--- config.mk ---
export PLATFORM = asap7
export DESIGN_NAME = uart_ascii_tx
export DESIGN_NICKNAME = d
export VERILOG_FILES = /design/src/rtl/uart_ascii_tx.sv
export SDC_FILE = /design/constraint.sdc
export NUM_CORES = 1
export LEC_CHECK = 0
export ABC_CLOCK_PERIOD_IN_PS = 1200
export BUFFER_PORTS_ARGS = -buffer_cell BUFx2_ASAP7_75t_R
export CAP_MARGIN = 20
export CELL_PAD_IN_SITES_DETAIL_PLACEMENT = 2
export CELL_PAD_IN_SITES_GLOBAL_PLACEMENT = 2
export CORE_ASPECT_RATIO = 1.5
export CORE_MARGIN = 1.5
export CORE_UTILIZATION = 46
export CORNER = TC
export CTS_CLUSTER_DIAMETER = 10
export CTS_CLUSTER_SIZE = 30
export DETAILED_ROUTE_END_ITERATION = 10
export PLACE_DENSITY_LB_ADDON = 0.1
export SETUP_SLACK_MARGIN = 10.0
export SKIP_CTS_REPAIR_TIMING = 1
export SLEW_MARGIN = 25
export SYNTH_ARGS = -nofsm -noshare
export SYNTH_HDL_FRONTEND = slang
export SYNTH_SLANG_ARGS = --single-unit
--- constraint.sdc ---
# times in ps, capacitances in fF
create_clock -name clk -period 1200 [get_ports clk]
set_clock_uncertainty 15 [all_clocks]
set_input_delay 120 -clock clk [delete_from_list [all_inputs] [get_ports clk]]
set_output_delay 120 -clock clk [all_outputs]
set_load 2 [all_outputs]
--- src/rtl/uart_ascii_tx.sv ---
// uart_ascii_tx: FIFO-buffered 8N1 UART transmitter for hex-ASCII output.
// Ports: clk, rst_n (async low); tx_data/tx_valid/tx_ready write side;
//   tx serial line (idle high); busy; fifo_count characters buffered.
// Define UART_TX_PARITY_EN for 8E1 frames (even parity bit after data).
module uart_ascii_tx #(
  parameter int CLK_FREQ   = 100_000_000,
  parameter int BAUD       = 115_200,
  parameter int FIFO_DEPTH = 16
) (
  input  logic                          clk,
  input  logic                          rst_n,
  input  logic [7:0]                    tx_data,
  input  logic                          tx_valid,
  output logic                          tx_ready,
  output logic                          tx,
  output logic                          busy,
  output logic [$clog2(FIFO_DEPTH):0]   fifo_count
);

  localparam int BAUD_DIV = (CLK_FREQ + BAUD / 2) / BAUD;
  localparam int AW = $clog2(FIFO_DEPTH);
  localparam int CW = $clog2(BAUD_DIV > 1 ? BAUD_DIV : 2);
  localparam logic [CW-1:0] DIV_LAST = CW'(BAUD_DIV - 1);
  localparam logic [CW-1:0] CNT_ONE = CW'(1);
  localparam logic [AW:0] PTR_ONE = (AW + 1)'(1);
  localparam logic [AW:0] DEPTH_C = (AW + 1)'(FIFO_DEPTH);

`ifdef UART_TX_PARITY_EN
  typedef enum logic [2:0] {
    S_IDLE, S_START, S_DATA, S_PARITY, S_STOP
  } state_t;
`else
  typedef enum logic [1:0] {
    S_IDLE, S_START, S_DATA, S_STOP
  } state_t;
`endif

  logic [7:0]    r_mem [FIFO_DEPTH];
  logic [AW:0]   r_wr_ptr;
  logic [AW:0]   r_rd_ptr;
  logic          r_tx_ready;
  state_t        r_state;
  logic [CW-1:0] r_cnt;
  logic [7:0]    r_shift;
  logic [2:0]    r_idx;
  logic          r_par;
  logic          r_tx;

  logic [AW:0]   w_count;
  logic [AW:0]   w_count_nxt;
  logic          w_empty;
  logic          w_bit_end;
  logic          w_push;
  logic          w_pop;
  logic [7:0]    w_rd_data;

  // Extra pointer bit separates full from empty.
  assign w_count   = r_wr_ptr - r_rd_ptr;
  assign w_empty   = (w_count == '0);
  assign w_bit_end = (r_cnt == DIV_LAST);
  assign w_push    = tx_valid && r_tx_ready;
  // Pop when idle, or at the last stop-bit cycle for a gapless next frame.
  assign w_pop     = !w_empty &&
                     ((r_state == S_IDLE) ||
                      (r_state == S_STOP && w_bit_end));
  assign w_rd_data = r_mem[r_rd_ptr[AW-1:0]];
  assign w_count_nxt = w_count
                     + {{AW{1'b0}}, w_push}
                     - {{AW{1'b0}}, w_pop};

  always_ff @(posedge clk) begin
    if (w_push) r_mem[r_wr_ptr[AW-1:0]] <= tx_data;
  end

  always_ff @(posedge clk or negedge rst_n) begin
    if (!rst_n) begin
      r_wr_ptr   <= '0;
      r_rd_ptr   <= '0;
      r_tx_ready <= 1'b1;
    end else begin
      if (w_push) r_wr_ptr <= r_wr_ptr + PTR_ONE;
      if (w_pop)  r_rd_ptr <= r_rd_ptr + PTR_ONE;
      r_tx_ready <= (w_count_nxt != DEPTH_C);
    end
  end

  // tx is set on each transition so it always holds the current bit.
  always_ff @(posedge clk or negedge rst_n) begin
    if (!rst_n) begin
      r_state <= S_IDLE;
      r_cnt   <= '0;
      r_shift <= '0;
      r_idx   <= '0;
      r_par   <= 1'b0;
      r_tx    <= 1'b1;
    end else begin
      case (r_state)
        S_IDLE: begin
          if (w_pop) begin
            r_shift <= w_rd_data;
            r_par   <= ^w_rd_data;
            r_idx   <= '0;
            r_cnt   <= '0;
            r_tx    <= 1'b0;
            r_state <= S_START;
          end
        end
        S_START: begin
          if (w_bit_end) begin
            r_cnt   <= '0;
            r_tx    <= r_shift[0];
            r_state <= S_DATA;
          end else begin
            r_cnt <= r_cnt + CNT_ONE;
          end
        end
        S_DATA: begin
          if (w_bit_end) begin
            r_cnt <= '0;
            if (r_idx == 3'd7) begin
`ifdef UART_TX_PARITY_EN
              r_tx    <= r_par;
              r_state <= S_PARITY;
`else
              r_tx    <= 1'b1;
              r_state <= S_STOP;
`endif
            end else begin
              r_shift <= {1'b0, r_shift[7:1]};
              r_idx   <= r_idx + 3'd1;
              r_tx    <= r_shift[1];
            end
          end else begin
            r_cnt <= r_cnt + CNT_ONE;
          end
        end
`ifdef UART_TX_PARITY_EN
        S_PARITY: begin
          if (w_bit_end) begin
            r_cnt   <= '0;
            r_tx    <= 1'b1;
            r_state <= S_STOP;
          end else begin
            r_cnt <= r_cnt + CNT_ONE;
          end
        end
`endif
        S_STOP: begin
          if (w_bit_end) begin
            r_cnt <= '0;
            if (w_pop) begin
              r_shift <= w_rd_data;
              r_par   <= ^w_rd_data;
              r_idx   <= '0;
              r_tx    <= 1'b0;
              r_state <= S_START;
            end else begin
              r_state <= S_IDLE;
            end
          end else begin
            r_cnt <= r_cnt + CNT_ONE;
          end
        end
        default: begin
          r_tx    <= 1'b1;
          r_state <= S_IDLE;
        end
      endcase
    end
  end

  assign tx         = r_tx;
  assign tx_ready   = r_tx_ready;
  assign busy       = (r_state != S_IDLE) || !w_empty;
  assign fifo_count = w_count;

endmodule
======== After elaboration in Yosys (flattened, before gate mapping) ========
Memories as Yosys holds them, arrays and structs flattened.
Index checks and enable logic that the tools add are counted.
word-level totals
  register bits after elaboration ......... 35
  memory bits (writable) .................. 128
  input port bits ......................... 11
  output and inout bits ................... 8
  logic and storage cells ................. 70
  memories kept ........................... 1
memory list
  memory  words  width  read ports  clocked after memory_dff  wr ports  line  RTL
  r_mem   16     8      1           0                         1         38    logic [7:0] r_mem [FIFO_DEPTH];
operators by class
  add/subtract/negate cells ............... 7
  eq/ne operators ......................... 12
  mux-type cells .......................... 28
  reductions and logical operators ........ 14
operators by type and width
  cell                     count
  $mux W8                  4
  $pmux W8 S3              1
  $mux W10                 2
  $pmux W10 S2             1
  $mux W3                  4
  $ne A2 B2 Y1 const B     6
  $add A10 B1 Y10 const B  1
  $add A5 B1 Y5 const B    2
  $eq A10 B10 Y1 const B   1
  $mux W2                  5
  $pmux W3 S3              1
  $mux W1                  8
  $pmux W2 S4              1
  $add A5 B1 Y5            1
  $logic_not A5 Y1         1
  $ne A5 B5 Y1 const B     1
  $reduce_and A5 Y1        1
  $sub A5 B1 Y5            1
  $sub A5 B5 Y5            1
  $eq A2 B2 Y1 const B     2
  $pmux W1 S4              1
  $reduce_and A4 Y1        1
  $add A3 B1 Y3 const B    1
  $eq A3 B3 Y1 const B     1
  9 further kinds          12

======== Depth between registers and ports, before layout ========
Gate-level depths: netlist of the first run.
  depth after elaboration ................. 7
  mapped depth ............................ 12
  mapped depth without buffers ............ 11

======== Worst setup path after synthesis of the first run ========
Ideal clock, no wire load.
  path kind ............................... flip-flop to output port
  start point ............................. register r_rd_ptr[0]
  end point ............................... output port busy
  arrival time ............................ 485.4 ps
  required time ........................... 1065.0 ps
  slack ................................... 579.6 ps
  stages on the path, launching flop included .. 10
  path buffers ............................ 1
  cells stage by stage .................... DFFASRHQNx1 INVx1 BUFx2 NAND2x1 FAx1 FAx1 OR2x2 NOR3x1 AND2x2 INVx2
on the way
  cells in the longest elaborated chain, start to end .. 4
ends and longest elaborated chain
  element                  line  RTL
  from (decl)              40    logic [AW:0] r_rd_ptr;
  from (signal assigned)   82    if (w_pop) r_rd_ptr <= r_rd_ptr + PTR_ONE;
  $sub A5 B5 Y5            58    assign w_count = r_wr_ptr - r_rd_ptr;
  named net fifo_count[2]  17    output logic [$clog2(FIFO_DEPTH):0] fifo_count
  $logic_not A5 Y1         59    assign w_empty = (w_count == '0);
  $logic_not A1 Y1         174   assign busy = (r_state != S_IDLE) || !w_empty;
  $logic_or A1 B1 Y1       174
  to (decl)                16    output logic busy,
The timed path passes the listed nets, and every way through them passes these cells.

======== Final worst setup path of the first run ========
  start point ............................. register r_rd_ptr[1]
  end point ............................... output port busy
on the way
  cells in the longest elaborated chain, start to end .. 4
ends and longest elaborated chain
  element             line
  $sub A5 B5 Y5       58
  $logic_not A5 Y1    59
  $logic_not A1 Y1    174
  $logic_or A1 B1 Y1  174
Every way passes these cells.

==> results.tsv, run 1 <==
metric	value	unit
m4WireLength	113	um
r2r-start	r_rd_ptr[1]	
start_util	0.469	
switching_power	214	uW
fin_crit_sh	0.616	
yosys_warnings	1	
nets	899	
synth.distinct_cells	38	
die-width	16	um
cts_sinks	163	
cp_num_buf_inv	2	
wl_per_cell	2.59	um
cts_buffers	17	
ys.flop_type	DFFHQNx1	
cp_max_fo	15	
drt_pass1_iterations	4	
clkPwrFrac	0.207	
swShare	0.305	
worstPathCellList	FAx1, FAx1, OR2x2, NOR3x1, AND2x2, INVx2, BUFx2	
cts_tree	done	
ctsHtreeMaxLevel	4	
clk_latency	88	ps
ant_nets	0	
io_pins	19	
crit_type	reg2out	
crit_required	1065	ps
routed_wl	2.69	mm
routed_via_density	7.44	
crit_family	adder cells	
die_h	22.5	um
rsz0062_at_grt	no	
ir_drop	1.56	mV
worst_r2r_endpoint	r_rd_ptr[4]	
critPathMaxStageDelay	157	ps
critPathArrivalTime	604	ps
period_needed	739	ps
gp_congestion	0.571	
vias	7742	
route.m3.wl	1.51	mm
synth-seq-area-share	0.434	
fmax	1.35	GHz
hpwl	1.85	mm
slew-limit-headroom	0.376	
syn_to_final_growth	6.71	%
grt_first_pass_wirelength	4.19	mm
synth_top_cell_by_area	DFFHQNx1	
synth_cells	874	
worstMarginPinSlew	200	ps
drv_slew	0	
p_int	489	uW
core	248	sq um
min_from	tx	
synthMostInstantiatedCell	AO21x1	
diodes	0	
synthTopCellsByArea	DFFHQNx1, DFFASRHQNx1, AO21x1, OA21x2, NAND2x1	
critPathLaunchType	flip-flop	
hold_class	reg2reg	
hold_depth	1	
maxCapViolCount	0	
tns	0	ps
hold_viol	0	
dieArea	360	sq um
yosysTopAreaCellShare	0.320	
run_status	complete, no violations	
synth-seq-cells	163	
combPwrFrac	0.333	
root_buffer	BUFx4	
grt_start_max_net_pins	76	
syn_area_per_cell	0.133	sq um
placementRows	71	
wl_m2	1.03	mm
final_util	0.501	
rrSetupSlack	627	ps
path_clk_slew	17	ps
nFillCells	1589	
grt_pass1_vias	7785	
drive_gt1_frac	0.283	
track_usage	0.0914	
final-setup-viol-count	0	
clock_path_buffers	2	
synth_area	117	sq um
r2r.worst_path.cells	6	
leakagePower	104	nW
p_per_area	5650	nW/um^2
cpMostUsedCell	FAx1	
sequentialPowerShare	0.461	
hold_end	tx	
async_flop_share	0.215	
port_buffers	18	
dr.first_iter.drc_count	206	
crit_path_top_delay_cell	FAx1	
drc	0	
cp-end-kind	output pin	
overflow	0	
synthTopCellsByCount	AO21x1, DFFHQNx1, NAND2x1	
[cells by family (layout without fill, tap and decap cells)]
logic type      count (synthesis)  in the layout  synth area share
other cells                     1             35          0.000375
xor+xnor                       14             14            0.0195
buf+inv                       100             91            0.0548
flops                         163            163             0.434
fa+ha+maj                       2              2           0.00350
simple gates                  304            304             0.236
compound gates                290            290             0.252
[cell usage in the layout, fill, tap and decap left out, drive strengths merged, types with 7 or more instances in the layout]
cell and instances:
AND2 83, AND3 7, AO21 142, AO22 22, AOI21 10, BUF 42
DFFASRHQN 35, DFFHQN 128, INV 49, NAND2 87, NOR2 74, OA21 78
OA211 15, OAI21 8, OR3 14, OR4 20, TIEHI 35, XNOR2 10
[worst register-to-register path, stage by stage (launching register included)]
cell	delay, ps
DFFASRHQNx1	112
FAx1	92
FAx1	150
NOR3x2	45
AO22x2	50
OR5x1	56
XOR2x2	37
[power by group through the flow]
stage               clock, mW  combinational [mW]  sequential (mW)
floorplan                   0               0.216            0.320
CTS                     0.147               0.235            0.325
global route            0.152               0.246            0.328
finish                  0.145               0.234            0.324
global placement            0               0.228            0.327
detailed placement          0               0.233            0.329
[metrics by stage]
stage / setup slack, ps / instances / power [mW] / instance area (sq um) / hold WS [ps]
after floorplan: 580 / 908 / 0.537 / 118 / 39.1
after global placement: 561 / 1009 / 0.555 / 119 / 44.0
after detailed placement: 553 / 1009 / 0.563 / 119 / 43.9
after CTS: 459 / 1041 / 0.707 / 124 / 43.4
after global routing: 432 / 1041 / 0.726 / 124 / 44.5
final: 461 / 1041 / 0.703 / 124 / 43.6
[routing by layer]
metal,part of all wire,GRT usage
M6,0,0
M4,0.042,0.0176
M5,0.014,0.0195
M2,0.38,0.187
M7,0,0
M3,0.56,0.214
[final cells by class]
class	count	area [sq um]	share of cell area
flip-flops and latches	163	50.6	0.407
clock buffers	22	4.49	0.0361
inverters	39	1.74	0.0139
multi-input cells	610	59.6	0.479
tie cells	35	1.53	0.0123
clock inverters	10	0.816	0.00656
well taps	142	4.14	0.0333
repair buffers	20	1.55	0.0124
[how the worst max path moves through the flow]
stage	from	endpoint	slack, ps	cells past startpoint
3_3_place_gp	r_rd_ptr[1]	busy	561	7
5_1_grt	r_rd_ptr[1]	busy	432	7
2_1_floorplan	r_rd_ptr[0]	busy	580	9
3_5_place_dp	r_rd_ptr[1]	busy	553	7
6_report	r_rd_ptr[1]	busy	461	7
4_1_cts	r_rd_ptr[1]	busy	459	7
[state kept, by name, indices dropped and copies added, names as in the netlist]
name,cells
r_cnt,10
r_idx,3
r_mem,128
r_rd_ptr,5
r_shift,8
r_state,2
r_wr_ptr,5
tx,1
tx_ready,1
No activity file was read; power rests on OpenSTA's default activity.
==> inputs of run 2 (changes only) <==
- ABC_CLOCK_PERIOD_IN_PS: 1200 -> 608
- CORE_UTILIZATION: 46 -> 39
- clock period: 1200 -> 608 ps (I/O delays scaled with it)
==> results.tsv, run 2 (same netlist as run 1, synthesis figures left out) <==
metric	value	unit	change
io_pins	19		unchanged
placementRows	77		+8.5%
grt_pass1_vias	7804		+0.24%
cts_sinks	163		unchanged
place_area	120	sq um	+0.32%
switching_power	419	uW	+95%
worst-path-stages	9		+2
rrSetupSlack	115	ps	-512 ps
nFillCells	1783		+12%
cts_tree	done		
fin_area	125	sq um	+0.74%
r2r-start	r_wr_ptr[0]		
dieArea	414	sq um	+15%
p_int	972	uW	+99%
cp_num_buf_inv	2		unchanged
final.setup.worst_slack	37.0	ps	-424 ps
crit_path_top_delay_cell	DFFASRHQNx1		
multi_input_area	59.6	sq um	about the same
drc	0		unchanged
crit_required	532	ps	-533 ps
rsz0062_at_grt	no		
cpMostUsedCell	FAx1		
period_needed	571	ps	
path_clk_slew	17	ps	about the same
drv_slew	0		unchanged
syn_to_final_growth	7.50	%	
drive_gt1_frac	0.291		+0.00821
start_util	0.398		-0.0714
grt_first_pass_wirelength	4.23	mm	+1.1%
dr.first_iter.drc_count	97		-53%
vias	7682		-0.77%
leakagePower	104	nW	+0.48%
clkPwrFrac	0.201		-0.006
critPathArrivalTime	495	ps	-109 ps
hold_class	in2reg		
ant_nets	0		unchanged
crit_type	reg2out		
endpoint	busy		
final_util	0.428		-0.0731
gp_congestion	0.550		-3.7%
critPathMaxStageDelay	86	ps	-72 ps
crit_start	r_wr_ptr[0]		
routed_wl	2.72	mm	+0.97%
combPwrFrac	0.339		+0.006
ir_drop	2.42	mV	+55%
worstPathCellList	NAND2x1, FAx1, FAx1, XNOR2x1, XNOR2x2, NOR3x1, AND2x2, INVx2, BUFx2		
routed_via_density	7.23		-2.7%
worstMarginPinSlew	224	ps	+24.0 ps
worst_r2r_endpoint	r_shift[7]		
port_buffers	18		unchanged
core	293	sq um	+18%
register_area	50.6	sq um	unchanged
nets	908		+1.0%
r2r.worst_path.cells	9		+3
track_usage	0.0803		-0.0110
clk_latency	88	ps	about the same
largest_reg_flops	128		unchanged
crit_family	adder cells		
p_per_area	11100	nW/um^2	+96%
root_buffer	BUFx4		
critPathLaunchType	flip-flop		
ctsHtreeMaxLevel	4		unchanged
final_common_cell	AO21x1		
place_ws	41.2	ps	-512 ps
die_h	24.2	um	+7.5%
overflow	0		unchanged
diodes	0		unchanged
maxCapViolCount	0		unchanged
run_status	complete, no violations		
cp-end-kind	output pin		
timing.hold.ws	6.89	ps	-36.7 ps
cp_max_fo	7		-8
final-setup-viol-count	0		unchanged
drt_pass1_iterations	4		unchanged
hpwl	1.90	mm	+2.4%
sequentialPowerShare	0.459		-0.002
hold_viol	0		unchanged
most-common-layout-cells	AO21x1, DFFHQNx1, NAND2x1, AND2x2, OA21x2		
min_from	tx_data[6]		
fin_crit_sh	0.939		
fmax	1.75	GHz	
wl_per_cell	2.56	um	-1.0%
clock_path_buffers	2		unchanged
die-width	17.1	um	+7.0%
grt_start_max_net_pins	77		+1.3%
cts_buffers	17		unchanged
swShare	0.301		-0.00391
slew-limit-headroom	0.301		-0.0751
-- run 2: cell types whose count changed in the layout (fill, tap and decap cells not counted) --
cell and change:
AO22x2 +1, BUFx6f -1, BUFx24 -1, BUFx8 +5, INVx6 -1, INVx3 -5, BUFx3 +7, BUFx10 -2
AO22x1 -1, INVx4 +2, BUFx2 +5
-- run 2: power by group through the flow --
stage	Clock, mW	Combinational [mW]	Sequential [mW]
2_1_floorplan	0	0.427	0.632
3_3_place_gp	0	0.453	0.645
3_5_place_dp	0	0.460	0.650
4_1_cts	0.283	0.463	0.640
5_1_grt	0.294	0.498	0.648
6_report	0.280	0.472	0.639
-- run 2: routing by layer --
| layer | global-route usage | part of all wire | wire, um | up-vias |
|---|---|---|---|---|
| M7 | 0 | 0 | 0 | - |
| M6 | 0 | 0 | 0 | 0 |
| M5 | 0.0169 | 0.012 | 33 | 0 |
| M4 | 0.0165 | 0.034 | 93 | 25 |
| M3 | 0.189 | 0.56 | 1530 | 158 |
| M2 | 0.162 | 0.39 | 1060 | 4517 |
| M1 | - | - | - | 2982 |
-- run 2: final cells by class --
class,count,share of cell area
multi-input combinational,610,0.476
sequential,163,0.404
clock buffer,26,0.0372
tap,154,0.0358
timing repair buffer,29,0.0178
inverter,39,0.0138
tie,35,0.0122
clock inverter,6,0.00407
-- run 2: worst min-delay path by stage --
stage,end,slack (ps),depth (start not counted)
2_1_floorplan,tx,19,0
3_3_place_gp,tx,44,1
3_5_place_dp,tx,46,1
4_1_cts,r_cnt[3],-16,1
5_1_grt,r_mem[12][6],0.3,2
6_report,r_mem[12][6],7,2
-- run 2: worst reg2reg max path, stage by stage, from the launching register on --
cell and delay [ps]:
DFFASRHQNx1 86, NAND2x1 34, FAx1 46, FAx1 50, XNOR2x1 31, XNOR2x2 51, NOR3x2 26, AND3x1 57
NOR2x2 50, OAI22x1 23
-- run 2: metrics by stage --
| stage | power, mW | TNS, ps | instances |
|---|---|---|---|
| finish | 1.39 | 0 | 1062 |
| global route | 1.44 | 0 | 1062 |
| CTS | 1.39 | -54.3 | 1054 |
| detailed placement | 1.11 | 0 | 1022 |
| global placement | 1.10 | 0 | 1022 |
| floorplan | 1.06 | 0 | 908 |
==> inputs of run 3 (changes only) <==
- CELL_PAD_IN_SITES_DETAIL_PLACEMENT: 2 -> not set
- CELL_PAD_IN_SITES_GLOBAL_PLACEMENT: 2 -> not set
- CORE_UTILIZATION: 39 -> 50
==> results.tsv, run 3 (same netlist as run 1, synthesis figures left out) <==
metric	value	unit	change
r2r-start	r_wr_ptr[1]		
nets	905		-0.33%
wl_per_cell	2.25	um	-12%
critPathArrivalTime	496	ps	about the same
grt_pass1_vias	7116		-8.8%
grt_start_max_net_pins	77		unchanged
leakagePower	104	nW	about the same
largest_reg_flops	128		unchanged
rsz0062_at_grt	no		
fin_crit_sh	0.940		about the same
most-common-layout-cells	AO21x1, DFFHQNx1, NAND2x1, AND2x2, OA21x2		
cts_buffers	17		unchanged
drv_slew	0		unchanged
period_needed	571	ps	+0.448 ps
ctsHtreeMaxLevel	4		unchanged
syn_to_final_growth	6.98	%	
stdcell_count	1041		-2.0%
r2r.worst_path.cells	9		unchanged
nFillCells	1178		-34%
rrSetupSlack	115	ps	about the same
ir_drop	2.93	mV	+21%
port_buffers	18		unchanged
run_status	complete, no violations		
cts_sinks	163		unchanged
drt_pass1_iterations	4		unchanged
clock_path_buffers	2		unchanged
vias	7760		+1.0%
worstMarginPinSlew	219	ps	-4.66 ps
cp_max_fo	7		unchanged
critPathLaunchType	flip-flop		
finalPower	1.38	mW	-0.45%
maxCapViolCount	0		unchanged
final-setup-viol-count	0		unchanged
overflow	0		unchanged
hold_class	in2reg		
start_util	0.511		+0.113
worst_r2r_endpoint	r_rd_ptr[4]		
crit_type	reg2out		
final_common_cell	AO21x1		
slew-limit-headroom	0.315		+0.0146
placed_cells	1004		-1.8%
place_ws	52.6	ps	+11.5 ps
multi_input_area	59.6	sq um	about the same
final.setup.worst_slack	36.6	ps	-0.448 ps
hpwl	1.57	mm	-17%
routed_via_density	7.45		+3.1%
dieArea	336	sq um	-19%
fmax	1.75	GHz	about the same
gp_congestion	0.635		+15%
drc	0		unchanged
crit_start	r_wr_ptr[0]		
placementRows	68		-12%
routed_wl	2.34	mm	-14%
die-width	15.5	um	-9.6%
dr.first_iter.drc_count	153		+58%
cp-end-kind	output pin		
root_buffer	BUFx4		
register_area	50.6	sq um	unchanged
hold_viol	0		unchanged
io_pins	19		unchanged
grt_first_pass_wirelength	3.70	mm	-13%
core	228	sq um	-22%
diodes	0		unchanged
track_usage	0.0849		+0.00457
drive_gt1_frac	0.287		-0.00346
die_h	21.7	um	-10%
ant_nets	0		unchanged
p_per_area	11100	nW/um^2	about the same
crit_required	532	ps	about the same
clk_latency	88	ps	about the same
cts_tree	done		
endpoint	busy		
path_clk_slew	17	ps	about the same
-- run 3: cell types whose count changed in the layout (fill, tap and decap cells not counted), sizes merged --
| cell | change |
|---|---|
| BUF | -3 |
-- run 3: how the worst min path moves through the flow --
| stage | endpoint | slack, ps | cells past startpoint | startpoint |
|---|---|---|---|---|
| after global routing | r_mem[11][3] | 4 | 2 | tx_data[3] |
| after detailed placement | r_shift[7] | 45 | 1 | r_shift[7] |
| final | r_mem[5][7] | 5 | 2 | tx_data[7] |
| after global placement | tx | 44 | 1 | tx |
| after CTS | r_cnt[4] | -14 | 1 | rst_n |
| after floorplan | tx | 19 | 0 | rst_n |
-- run 3: worst max-delay path: stages, from the launching register on --
cell and delay (ps):
DFFASRHQNx1 86, NAND2x1 31, FAx1 51, FAx1 51, XNOR2x1 30, XNOR2x2 51, NOR3x1 22, AND2x2 37
INVx2 20, BUFx2 27
-- run 3: report_power, final --
part	switching [mW]	internal, mW	total, mW
Clock	0.119	0.168	0.287
Combinational	0.192	0.268	0.461
Sequential	0.0962	0.541	0.637
Total	0.407	0.977	1.38
-- run 3: layout make-up --
class                   count  area share
multi-input cells         610       0.478
flip-flops and latches    163       0.406
repair buffers             26      0.0158
inverters                  39      0.0139
tie cells                  35      0.0123
clock buffers              26      0.0395
clock inverters             6     0.00351
well taps                 136      0.0318
-- run 3: metrics by stage --
stage / util / TNS, ps / hold WS [ps] / instance area, sq um
5_1_grt: 0.547 / 0 / 3.54 / 125
3_5_place_dp: 0.522 / 0 / 45.2 / 119
2_1_floorplan: - / 0 / 19.1 / 118
4_1_cts: 0.545 / -40.4 / -13.7 / 124
6_report: 0.547 / 0 / 5.04 / 125
3_3_place_gp: 0.522 / 0 / 43.7 / 119
-- run 3: layer usage --
metal,global-route usage,up-vias,wire length (um)
M1,-,2977,-
M2,0.186,4378,895
M3,0.182,366,1240
M4,0.0201,39,164
M5,0.0221,0,46
M6,0,0,0
M7,0,-,0
